File: src/rtl/bit_serial_adder.sv
// bit_serial_adder
// ----------------
// Adds two WIDTH-bit operands plus a carry-in by passing one bit per clock
// through a single full_adder cell, LSB first. The carry ripples through a
// one-bit register instead of a chain of cells.
//
// Ports:
//   clk    - rising-edge clock
//   rst_n  - asynchronous active-low reset
//   start  - request, sampled only while idle
//   a, b   - operands, captured on the accepting edge
//   cin    - initial carry, captured on the accepting edge
//   busy   - high whenever an operation is in progress (RUN or DONE)
//   done   - one-cycle pulse marking a fresh result
//   sum    - registered result, held until the next completion
//   cout   - registered final carry, held until the next completion

// One-bit full adder cell that the serial stage time-shares.
module full_adder (
  input  logic augend,
  input  logic addend,
  input  logic carry_in,
  output logic sum,
  output logic carry_out
);
  assign sum       = augend ^ addend ^ carry_in;
  assign carry_out = (augend & addend) | (carry_in & (augend ^ addend));
endmodule

module bit_serial_adder #(
  parameter int WIDTH = 8
) (
  input  logic             clk,
  input  logic             rst_n,
  input  logic             start,
  input  logic [WIDTH-1:0] a,
  input  logic [WIDTH-1:0] b,
  input  logic             cin,
  output logic             busy,
  output logic             done,
  output logic [WIDTH-1:0] sum,
  output logic             cout
);

  localparam int CW = $clog2(WIDTH);
  localparam logic [CW-1:0] LAST = CW'(WIDTH - 1);

  typedef enum logic [1:0] {
    IDLE = 2'd0,
    RUN  = 2'd1,
    DONE = 2'd2
  } state_t;

  state_t state_reg, state_next;

  logic [WIDTH-1:0] a_sh_reg;
  logic [WIDTH-1:0] b_sh_reg;
  // The lowest bit of the partial-sum shifter would be shifted out on the
  // same edge the final result is taken from sum_step, so it is never read
  // and is not stored.
  logic [WIDTH-1:1] sum_sh_reg;
  logic             carry_reg;
  logic [CW-1:0]    cnt_reg;
  logic [WIDTH-1:0] sum_reg;
  logic             cout_reg;

  logic             fa_sum;
  logic             fa_cout;
  logic [WIDTH-1:0] sum_step;

  full_adder u_fa (
    .augend    (a_sh_reg[0]),
    .addend    (b_sh_reg[0]),
    .carry_in  (carry_reg),
    .sum       (fa_sum),
    .carry_out (fa_cout)
  );

  // New sum bit enters at the MSB; after WIDTH shifts bit 0 lands at bit 0.
  assign sum_step = {fa_sum, sum_sh_reg[WIDTH-1:1]};

  // State register
  always_ff @(posedge clk or negedge rst_n) begin
    if (!rst_n) begin
      state_reg <= IDLE;
    end else begin
      state_reg <= state_next;
    end
  end

  // Next-state logic
  always_comb begin
    state_next = state_reg;
    case (state_reg)
      IDLE:    if (start) state_next = RUN;
      RUN:     if (cnt_reg == LAST) state_next = DONE;
      DONE:    state_next = IDLE;
      default: state_next = IDLE;
    endcase
  end

  // Datapath: operand shifters, carry, bit counter and result registers
  always_ff @(posedge clk or negedge rst_n) begin
    if (!rst_n) begin
      a_sh_reg   <= '0;
      b_sh_reg   <= '0;
      sum_sh_reg <= '0;
      carry_reg  <= 1'b0;
      cnt_reg    <= '0;
      sum_reg    <= '0;
      cout_reg   <= 1'b0;
    end else begin
      case (state_reg)
        IDLE: begin
          if (start) begin
            a_sh_reg   <= a;
            b_sh_reg   <= b;
            carry_reg  <= cin;
            cnt_reg    <= '0;
            sum_sh_reg <= '0;
          end
        end
        RUN: begin
          a_sh_reg   <= {1'b0, a_sh_reg[WIDTH-1:1]};
          b_sh_reg   <= {1'b0, b_sh_reg[WIDTH-1:1]};
          sum_sh_reg <= sum_step[WIDTH-1:1];
          carry_reg  <= fa_cout;
          cnt_reg    <= cnt_reg + 1'b1;
          // Outputs are only touched on the final bit so they never show
          // a partially built result.
          if (cnt_reg == LAST) begin
            sum_reg  <= sum_step;
            cout_reg <= fa_cout;
          end
        end
        default: ;
      endcase
    end
  end

  assign busy = (state_reg != IDLE);
  assign done = (state_reg == DONE);
  assign sum  = sum_reg;
  assign cout = cout_reg;

endmodule

File: config.mk
export PLATFORM = asap7
export DESIGN_NAME = bit_serial_adder
export DESIGN_NICKNAME = d
export VERILOG_FILES = /design/src/rtl/bit_serial_adder.sv
export SDC_FILE = /design/constraint.sdc
export NUM_CORES = 1
export LEC_CHECK = 0
export ABC_AREA = 0
export BUFFER_PORTS_ARGS = -buffer_cell BUFx4_ASAP7_75t_R
export CAP_MARGIN = 20
export CORE_UTILIZATION = 49
export CORNER = WC
export DETAILED_ROUTE_END_ITERATION = 7
export GPL_ROUTABILITY_DRIVEN = 0
export GPL_TIMING_DRIVEN = 0
export PLACE_DENSITY = 0.74
export SYNTH_ARGS = -nofsm -noshare
export SYNTH_HDL_FRONTEND = slang
export SYNTH_SLANG_ARGS = --single-unit
File: constraint.sdc
# times in ps, capacitances in fF
create_clock -name clk -period 340 [get_ports clk]
set_clock_uncertainty 20 [all_clocks]
set_input_delay 17 -clock clk [delete_from_list [all_inputs] [get_ports clk]]
set_output_delay 17 -clock clk [all_outputs]
set_load 5 [all_outputs]
# Word-level counts from Yosys, hierarchy flattened
# Cells that the tools add are included.
# classes
addsub,1
n_eq_ne,5
muxes,13
n_bitwise,5
n_reduce_logical,6
# op_table
cell,count
8-bit one-hot mux with 2 select lines,2
8-bit 2-to-1 mux,2
7-bit one-hot mux with 2 select lines,1
7-bit 2-to-1 mux,1
3-bit one-hot mux with 2 select lines,1
2-bit AND reduction,3
2-bit 2-to-1 mux,2
"2-bit != test, second input constant",2
2-bit one-hot mux with 2 select lines,1
2-bit nonzero test,2
"3-bit by 1-bit adder with 3-bit output, second input constant",1
"3-bit equality test, second input constant",1
3-bit 2-to-1 mux,1
1-bit AND,2
"2-bit by 1-bit equality test with 1-bit output, second input constant",1
"2-bit equality test, second input constant",1
2-bit logical NOT,1
1-bit one-hot mux with 2 select lines,1
1-bit XOR,2
1-bit 2-to-1 mux,1
1-bit OR,1
# totals
register_bits,38
output_inout_bits,11

# Logic depth before layout (Yosys ltp)
# Gate-level depths: netlist of run 1.
# logic_depth
word_depth,4
depth_mapped,6
ltp_nobuf,5

# By module
# Synthesis of run 1 repeated with hierarchy kept, for this count alone.
# unflattened
hier_cells,184
hier_area_um2,28.241
# modules_own_cells
mod,instances,cells_each,area_per_inst_um2,seq_area_each_um2
bit_serial_adder,1,181,27.892,14.405
full_adder,1,3,0.350,0.000

# Least setup slack after synthesis of run 1
# Ideal clock, no wire load.
# synth_timing
path_type,register to register
startpoint,reg cnt_reg[0]
endpoint,"reg cout_reg, in the netlist cout"
setup_time_ps,34.6
arrival_ps,314.6
slack_ps,-29.3
stages_incl_launch_ff,6
path_buffers,2
period_less_slack_ps,369.3
path_cell_list,DFFASRHQNx1 > BUFx6f > OR4x1 > NOR2x2 > BUFx12f > OA21x2
# synth_via
elab_chain_len,2
# synth_rtl
element,line,rtl
from (decl),63,logic [CW-1:0] cnt_reg;
from (signal assigned),128,cnt_reg <= cnt_reg + 1'b1;
3-bit equality test,131,if (cnt_reg == LAST) begin
2-bit AND reduction (no source line),n/a,
to (signal assigned),133,cout_reg <= fa_cout;
to (decl),65,logic cout_reg;
# Every way passes these cells.
# A chain may end at the register's enable or synchronous reset.

# Worst setup path in the final report of run 1
# layout_timing
startpoint,reg state_reg[0]
endpoint,"reg sum_reg[4], in the netlist sum[4]"
# layout_via
elab_chain_len,2
# layout_rtl
element,line,rtl
from (decl),54,"state_t state_reg, state_next;"
from (signal assigned),87,state_reg <= state_next;
2-bit by 1-bit equality test with 1-bit output,113,case (state_reg)
2-bit AND reduction (no source line),n/a,
to (signal assigned),132,sum_reg <= sum_step;
to (decl),64,logic [WIDTH-1:0] sum_reg;
# Every way passes these cells.

==> flow_summary_export.csv, run 1 <==
group,metric,value,unit
logic_synthesis,synth_area,27.28,um^2
sta,drv_slew,0,
logic_synthesis,synth_xor_area_share,0,%
drt,drtPass1Iterations,3,
worst_setup_path,path_class,"reg2reg",
drt,wire_per_inst,1.506,um
worst_setup_path,endpoint_kind,"flop",
status,status,"finished, violations left",
logic_synthesis,async_flop_share,100.0,%
power,netSwitchingFraction,38.27,%
clocking,clock_path_buffers,2,
power,p_sw,242.4,uW
power,pwr-share-seq,33.7,%
logic_synthesis,netlist.area_leader.share,52.81,%
logic_synthesis,netlist_top_cells_area,"DFFASRHQNx1, AOI21x1, OA211x2, OA21x2, INVx1",
worst_setup_path,path_buf_inv,2,
logic_synthesis,synth_compound_area_share,24.80,%
worst_setup_path,worstPathRequired,373,ps
worst_setup_path,worstSetupStartpointType,"flop",
power,p_int,390.7,uW
sta,worst_slew_pin_slew,121.0,ps
finish,utilization,71.72,%
drt,vias,2056,
global_routing,grtUsageTotal,7.604,%
sta,fin_crit,374.5,ps
logic_synthesis,synth_comb_area_leader,"compound AO/OA/AOI/OAI gates",
sta,max_freq,2670,MHz
logic_synthesis,ys.flop_type,"DFFASRHQNx1",
worst_setup_path,crit_path_max_incr_delay,121,ps
status,failed_checks,"setup timing",
drt,drc,0,
clocking,cts_tree,"built",
logic_synthesis,synth_fa_ha_area_share,0.7483,%
clocking,htreeDepth,2,
die,start_util,50.58,%
die,num_rows,27,
logic_synthesis,syn_area_per_cell,0.1524,um^2
logic_synthesis,yosysSeqAreaShare,52.81,%
power,peakVddDrop,4.019,mV
logic_synthesis,yosysTopAreaCell,"DFFASRHQNx1",
die,dieArea,89.51,um^2
global_routing,grt_pass1_wl,868,um
logic_synthesis,ys_warn_count,1,
logic_synthesis,synth_seq_cells,38,
clocking,root_buffer,"BUFx2",
worst_setup_path,critPathArrivalTime,408,ps
sta,rsz0062_at_grt,"true",
job,maxCapViolCount,0,
finish,area_growth,41.80,%
die,core_area,53.93,um^2
global_routing,grtUsagem2,17.45,%
power,p_leak,0.4021,uW
power,combPwrFrac,58.1,%
worst_setup_path,crit_fanout,10,
hold_path,hold_class,"in2reg",
logic_synthesis,post-synth-top-count-cell,"DFFASRHQNx1",
global_routing,busiest_layer,"M2",
sta,hold_viol,0,
die,die_w,9.461,um
sta,fin_crit_sh,110.1,%
drt,drtIter0Drc,47,
global_routing,grt_max_degree,39,
worst_setup_path,crit_slowest_cell,"DFFASRHQNx1",
global_routing,overflow,0,
power,powerDensity,16380,mW/mm^2
worst_setup_path,worstPathCellList,"BUFx3 -> OR4x1 -> NOR2x2 -> BUFx12f -> OA21x2",
power,power_frac_clock,8.2,%
sta,setup_slack,-34.50,ps
drt,postRouteAntennaNets,0,
finish,final_net_count,318,
global_routing,use_m3,14.98,%
place,portBuffers,30,
logic_synthesis,synth-simple-area-share,12.24,%
finish,n_fill_cell,268,
clocking,clk_latency,81,ps
sta,setup_violations,27,
worst_setup_path,critPathTopFamily,"flip-flops",
clocking,clock_sinks,38,
finish,diodes,0,
logic_synthesis,synthTopCellsByCount,"DFFASRHQNx1, INVx1, AOI21x1, OA211x2, OR3x1",
drt,viasPerCell,5.841,
clocking,cts.reportedPaths.clkPinSlew,58,ps
place,dp.final_hpwl,342.4,um
sta,maxSlewHeadroom,62.18,%
clocking,numCtsBuffers,5,
finish,drive_gt1_share,44.30,%
sta,fin_setup_tns,-655.3,ps
global_routing,grt_pass1_vias,1975,
drt,finalWirelength,530,um
global_routing,use_m4,2.451,%
logic_synthesis,synth_cell_types,22,
logic_synthesis,netlist_instances,179,
die,io-pin-count,31,
die,die_h,9.461,um
==> worst min-delay path: cells and delay by family <==
| kind | cells | cell delay [ps] |
|---|---|---|
| AO/OA/AOI/OAI | 2 | 48 |
| buffers and inverters | 3 | 72 |
==> stage by stage <==
stage	worst slack [ps]	cell area (um^2)	std cells	power (uW)	hold slack, ps
after floorplan	-24.34	29.19	216	469.2	-31.25
after CTS	-30.83	37.76	343	613.1	0.5581
final	-34.50	38.68	352	633.5	2.839
after global placement	-39.97	33.83	300	523.3	34.39
after global routing	-37.79	38.68	352	656.7	0.2874
after detailed placement	-43.28	33.83	300	527.5	33.53
==> power by group through the flow <==
stage	logic (uW)	clock network, uW	registers, uW
2_1_floorplan	256	0	213
3_3_place_gp	307	0	217
3_5_place_dp	310	0	218
4_1_cts	347	52.2	213
5_1_grt	385	55.4	217
6_report	368	51.8	213
==> kinds of logic after synthesis <==
group | count (synthesis)
DFF | 38
other | 1
AOI/OAI and AO/OA | 59
buffers and inverters | 43
adders and majority gates | 1
and+or+nand+nor | 37
==> final timing paths <==
path / start / endpoint / slack [ps] / cells past startpoint
max: state_reg[0] / sum[4] / -35 / 5
min: a[3] / a_sh_reg[3] / 3 / 5
max reg2reg: state_reg[0] / sum[4] / -35 / 5
min reg2reg: a_sh_reg[6] / a_sh_reg[6] / 60 / 1
max in group asynchronous: rst_n / sum_sh_reg[2] / 252 / 5
min in group asynchronous: rst_n / a_sh_reg[3] / 4 / 5
==> per-layer routing <==
layer,routed length (um),up-vias
M4,55,24
M2,188,1092
M1,-,790
M7,0,-
M6,0,0
M3,266,150
M5,19,0
==> timing repair <==
item / CTS / global route
setup buffers: 13 / 5
hold endpoints to repair: 55 / 3
cloned: 2 / 1
pin swaps: 10 / 9
endpoints found under the setup margin: 30 / 30
hold buffers: 20 / 3
==> cells in the final DEF (no fill, tap or decap), types with 4 or more instances in the layout <==
cell type	netlist	routed
AO21x1	4	4
OA21x2	14	14
TIEHIx1	1	38
OAI21x1	4	4
AOI21x1	15	15
BUFx4	0	28
INVx1	32	29
BUFx3	4	7
BUFx2	5	39
DFFASRHQNx1	38	38
NAND2x1	12	10
OA211x2	15	15
BUFx6f	1	15
OAI22x1	7	7
OR3x1	15	15
==> area by class of cell <==
cell class                 instances  area (um^2)  share of cell area [%]
sequential                        38        14.41                   37.24
multi-input combinational         97        10.54                   27.25
timing repair buffer              74        6.736                   17.41
buffer                            11        1.662                   4.297
tie                               38        1.662                   4.297
tap                               54        1.575                   4.071
inverter                          32        1.487                   3.845
clock buffer                       5       0.3645                  0.9423
clock inverter                     3       0.2479                  0.6408
Note: power is estimated with default switching activity, not from simulation.
==> inputs of run 2 (changes only) <==
--- a/config.mk
+++ b/config.mk
@@ -16,4 +16,6 @@
 export PLACE_DENSITY = 0.74
 export SYNTH_ARGS = -nofsm -noshare
 export SYNTH_HDL_FRONTEND = slang
+export SYNTH_HIERARCHICAL = 1
+export SYNTH_MINIMUM_KEEP_SIZE = 0
 export SYNTH_SLANG_ARGS = --single-unit
==> flow_summary_export.csv, run 2 <==
group,metric,value,unit
power,netSwitchingFraction,36.40,%
worst_setup_path,worstPathCellList,"BUFx3 -> OR4x1 -> OR2x6 -> INVx8 -> BUFx12f -> OA21x2",
drt,drtPass1Iterations,3,
clocking,cts_tree,"built",
logic_synthesis,netlist_instances,184,
die,io-pin-count,31,
finish,diodes,0,
hold_path,hold_class,"in2reg",
drt,vias,2126,
die,die_w,9.591,um
power,power_frac_clock,9.6,%
clocking,clock_path_buffers,2,
finish,final_net_count,329,
logic_synthesis,ys.flop_type,"DFFASRHQNx1",
sta,setup_slack,-47.05,ps
power,p_leak,0.5033,uW
logic_synthesis,synthTopCellsByCount,"DFFASRHQNx1, INVx1, OR3x1",
sta,rsz0062_at_grt,"true",
job,maxCapViolCount,0,
drt,drc,0,
finish,area_growth,47.14,%
worst_setup_path,crit_fanout,5,
worst_setup_path,critPathTopFamily,"flip-flops",
drt,viasPerCell,5.857,
place,placed_area,34.72,um^2
power,p_sw,246.8,uW
sta,fin_setup_tns,-1138,ps
sta,setup_violations,38,
die,dieArea,91.99,um^2
drt,postRouteAntennaNets,0,
sta,fin_crit,387.0,ps
status,failed_checks,"setup timing",
power,pwr-share-seq,31.3,%
worst_setup_path,crit_path_max_incr_delay,112,ps
power,p_int,430.7,uW
logic_synthesis,netlist_top_cells_area,"DFFASRHQNx1, AOI21x1, OA211x2, INVx1, OA21x2",
power,powerDensity,16320,mW/mm^2
sta,drv_slew,0,
logic_synthesis,async_flop_share,100.0,%
finish,drive_gt1_share,46.28,%
place,place_ws,-38.45,ps
global_routing,overflow,0,
clocking,clock_sinks,38,
worst_setup_path,worstSetupStartpointType,"flop",
clocking,numCtsBuffers,5,
clocking,root_buffer,"BUFx2",
clocking,htreeDepth,2,
worst_setup_path,path_class,"reg2reg",
place,portBuffers,30,
sta,hold_viol,0,
finish,utilization,75.40,%
logic_synthesis,yosysSeqAreaShare,51.01,%
sta,max_freq,2584,MHz
logic_synthesis,synth_area,28.24,um^2
die,start_util,51.24,%
logic_synthesis,post-synth-top-count-cell,"DFFASRHQNx1",
die,num_rows,27,
die,core_area,55.11,um^2
global_routing,grt_max_degree,39,
logic_synthesis,syn_area_per_cell,0.1535,um^2
status,status,"finished, violations left",
sta,fin_crit_sh,113.8,%
logic_synthesis,ys_warn_count,33,
finish,fin_area,41.55,um^2
drt,drtIter0Drc,50,
sta,maxSlewHeadroom,67.83,%
worst_setup_path,path_buf_inv,3,
logic_synthesis,yosysTopAreaCell,"DFFASRHQNx1",
worst_setup_path,endpoint_kind,"flop",
logic_synthesis,synth_cell_types,26,
clocking,cts.reportedPaths.clkPinSlew,56,ps
global_routing,grt_pass1_vias,2003,
logic_synthesis,synth_seq_cells,38,
place,dp.final_hpwl,336.4,um
global_routing,grtUsageTotal,7.468,%
finish,final_cell_mix,"DFFASRHQNx1, TIEHIx1, BUFx2, INVx1, BUFx4",
worst_setup_path,worstPathRequired,372,ps
power,peakVddDrop,4.924,mV
global_routing,grt_pass1_wl,873,um
worst_setup_path,crit_slowest_cell,"DFFASRHQNx1",
power,combPwrFrac,59.1,%
clocking,clk_latency,79,ps
worst_setup_path,critPathArrivalTime,420,ps
die,die_h,9.591,um
logic_synthesis,netlist.area_leader.share,51.01,%
sta,worst_slew_pin_slew,102.9,ps
drt,wire_per_inst,1.512,um
drt,finalWirelength,549,um
run 2: cells by family (layout without fill, tap and decap cells):
group / Yosys count / in the layout / share of synthesized area [%]
other cells: 1 / 38 / 0.1549
simple gates: 38 / 38 / 12.18
flops: 38 / 38 / 51.01
fa+ha+maj: 1 / 1 / 0.7228
buf+inv: 47 / 135 / 12.24
compound gates: 59 / 59 / 23.70
run 2: what timing repair did:
item,4_1_cts,5_1_grt
gates cloned,1,1
pin swaps,16,8
endpoints found under the setup margin,30,40
hold buffers,21,2
setup buffers,21,8
endpoints found under the hold margin,56,2
run 2: final cells by class:
type                    count  area (um^2)
flip-flops and latches     38        14.41
fillers                   271        13.56
multi-input cells          98        10.80
repair buffers             81        8.384
plain buffers              11        2.100
inverters                  35        1.793
tie cells                  38        1.662
well taps                  54        1.575
clock buffers               7       0.7436
clock inverters             1      0.08748
run 2: path summary, 6_finish.rpt:
kind	startpoint	to	slack [ps]	cells past startpoint
min in group asynchronous	rst_n	a_sh_reg[4]	9	5
max in group asynchronous	rst_n	b_sh_reg[3]	248	5
worst min-delay path	a[4]	a_sh_reg[4]	4	5
worst min register to register	a_sh_reg[4]	a_sh_reg[4]	62	1
worst max-delay path	state_reg[0]	sum[5]	-47	6
worst max register to register	state_reg[0]	sum[5]	-47	6
run 2: metal layers:
layer	global-route usage, %	wire length (um)
M7	0	0
M6	0	0
M5	3.335	29
M4	2.418	59
M3	14.71	271
M2	16.27	188
run 2: through the flow:
step	instances	hold slack, ps	power, uW
after floorplan	221	-31.25	487.1
after global placement	305	33.58	539.8
after detailed placement	305	33.77	543.5
after CTS	354	0.7701	651.7
after global routing	363	0.09538	702.1
final	363	3.994	678.0
run 2: power by group through the flow:
stage	combinational (uW)	sequential (uW)	clock [uW]
2_1_floorplan	277	211	0
3_3_place_gp	325	214	0
3_5_place_dp	328	215	0
4_1_cts	375	211	65.9
5_1_grt	417	215	69.4
6_report	401	212	65.0
run 2: worst reg2reg max path: stages (launching register included):
cell	delay [ps]
DFFASRHQNx1	112
BUFx3	44
OR4x1	62
OR2x6	51
INVx8	17
BUFx12f	25
OA21x2	30
==> inputs of run 3 (changes only) <==
--- a/config.mk
+++ b/config.mk
@@ -13,7 +13,7 @@
 export DETAILED_ROUTE_END_ITERATION = 7
 export GPL_ROUTABILITY_DRIVEN = 0
 export GPL_TIMING_DRIVEN = 0
-export PLACE_DENSITY = 0.74
+export PLACE_DENSITY = 0.78
 export SYNTH_ARGS = -nofsm -noshare
 export SYNTH_HDL_FRONTEND = slang
 export SYNTH_HIERARCHICAL = 1
==> flow_summary_export.csv, run 3 (synthesized netlist as in run 2, its figures left out) <==
group,metric,value,unit
clocking,htreeDepth,2,
sta,worst_slew_pin_slew,98.74,ps
die,start_util,51.24,%
worst_setup_path,r2r_start,"state_reg[0]",
sta,maxSlewHeadroom,69.14,%
drt,finalWirelength,545,um
global_routing,grtUsageTotal,7.738,%
power,peakVddDrop,3.881,mV
worst_setup_path,worstPathCellList,"BUFx3 -> OR4x1 -> OR2x6 -> INVx8 -> BUFx12f -> OA21x2",
clocking,cts.reportedPaths.clkPinSlew,52,ps
clocking,root_buffer,"BUFx2",
drt,viasPerCell,5.894,
power,combPwrFrac,59.0,%
worst_setup_path,endpoint_kind,"flop",
power,p_int,425.4,uW
drt,route.m4.wl,57,um
status,failed_checks,"setup timing",
global_routing,grt_pass1_vias,2017,
drt,postRouteAntennaNets,0,
drt,drtPass1Iterations,4,
worst_setup_path,regToRegSetupSlack,-44,ps
worst_setup_path,cp-endpoint,"sum[6]",
worst_setup_path,path_class,"reg2reg",
drt,m3_wirelength,267,um
hold_path,hold_class,"in2reg",
sta,fin_crit_sh,112.9,%
place,dp.final_hpwl,357.8,um
clocking,clk_latency,78,ps
worst_setup_path,worstSetupStartpointType,"flop",
hold_path,hold-path-cell-count,4,
worst_setup_path,r2r_end,"sum[6]",
clocking,cts_tree,"built",
drt,drc,0,
clocking,clock_path_buffers,2,
clocking,numCtsBuffers,5,
die,die_h,9.591,um
drt,drtIter0Drc,46,
die,core_area,55.11,um^2
worst_setup_path,startpoint,"state_reg[0]",
sta,max_freq,2604,MHz
worst_setup_path,crit_fanout,5,
drt,vias,2122,
sta,drv_slew,0,
sta,setup_slack,-44.01,ps
die,dieArea,91.99,um^2
worst_setup_path,crit_slowest_cell,"DFFASRHQNx1",
global_routing,grt_max_degree,39,
worst_setup_path,r2r_cells,6,
power,power.total,668.5,uW
status,status,"finished, violations left",
job,maxCapViolCount,0,
finish,diodes,0,
clocking,clock_sinks,38,
global_routing,overflow,0,
power,p_leak,0.4899,uW
sta,rsz0062_at_grt,"true",
die,num_rows,27,
die,io-pin-count,31,
drt,wire_per_inst,1.514,um
worst_setup_path,critPathArrivalTime,415,ps
drt,m2_length,198,um
sta,fin_crit,384.0,ps
place,place_ws,-37.72,ps
power,netSwitchingFraction,36.29,%
global_routing,grt_pass1_wl,885,um
power,p_sw,242.6,uW
power,power_frac_clock,9.5,%
die,die_w,9.591,um
finish,drive_gt1_share,45.75,%
sta,hold_viol,0,
finish,area_growth,45.02,%
power,pwr-share-seq,31.5,%
worst_setup_path,crit_path_max_incr_delay,112,ps
finish,final_cell_mix,"DFFASRHQNx1, TIEHIx1, BUFx2, INVx1, BUFx4",
place,portBuffers,30,
sta,setup_violations,38,
power,powerDensity,16320,mW/mm^2
worst_setup_path,worstPathRequired,371,ps
sta,hold_ws,3.614,ps
finish,final_net_count,327,
run 3: changes by cell type in the layout (fill, tap and decap cells not counted), moves of 2 or more:
| cell | before | now |
|---|---|---|
| BUFx6f | 15 | 12 |
| BUFx3 | 7 | 9 |
| BUFx4f | 2 | 0 |
| INVx4 | 2 | 0 |
run 3: how the worst min path moves through the flow:
stage,start,endpoint
after floorplan,rst_n,a_sh_reg[0]
after global placement,rst_n,sum[5]
after detailed placement,rst_n,sum[6]
after CTS,a[0],a_sh_reg[0]
after global routing,a[7],a_sh_reg[7]
final,a[7],a_sh_reg[7]
run 3: timing repair:
item	4_1_cts	5_1_grt
setup buffers	21	5
hold buffers	20	1
gates cloned	2	0
pin swaps	20	9
hold endpoints to repair	57	1
endpoints found under the setup margin	30	40
run 3: area by class of cell:
| cell class | count | area [um^2] |
|---|---|---|
| flip-flops and latches | 38 | 14.41 |
| fillers | 262 | 14.16 |
| multi-input cells | 98 | 10.69 |
| repair buffers | 79 | 7.961 |
| plain buffers | 11 | 2.100 |
| inverters | 35 | 1.793 |
| tie cells | 38 | 1.662 |
| well taps | 54 | 1.575 |
| clock buffers | 7 | 0.7727 |
run 3: power by group through the flow:
stage	clock network [uW]	registers, uW	logic, uW
finish	63.2	211	395
global route	66.5	213	411
CTS	63.5	211	375
detailed placement	0	215	330
global placement	0	214	326
floorplan	0	211	277
run 3: per-stage QoR:
stage / instances / util, % / setup TNS (ps) / area [um^2]
2_1_floorplan: 221 / - / -288.4 / 30.08
3_3_place_gp: 305 / 62.99 / -594.4 / 34.72
3_5_place_dp: 305 / 62.99 / -660.8 / 34.72
4_1_cts: 354 / 72.41 / -1102 / 39.91
5_1_grt: 360 / 74.31 / -1377 / 40.96
6_report: 360 / 74.31 / -1148 / 40.96
run 3: layer usage:
layer	global-route usage [%]	vias up	share of wire, %
M1	-	809	-
M2	17.04	1158	36
M3	15.30	127	49
M4	2.783	28	10
M5	2.906	0	3.9
M6	0	0	0
M7	0	-	0
run 3: critical path, delay by kind of cell, from the launching register on:
family | cells | cell delay, ps
flops | 1 | 112
simple gates | 2 | 111
compound gates | 1 | 29
buf+inv | 3 | 84
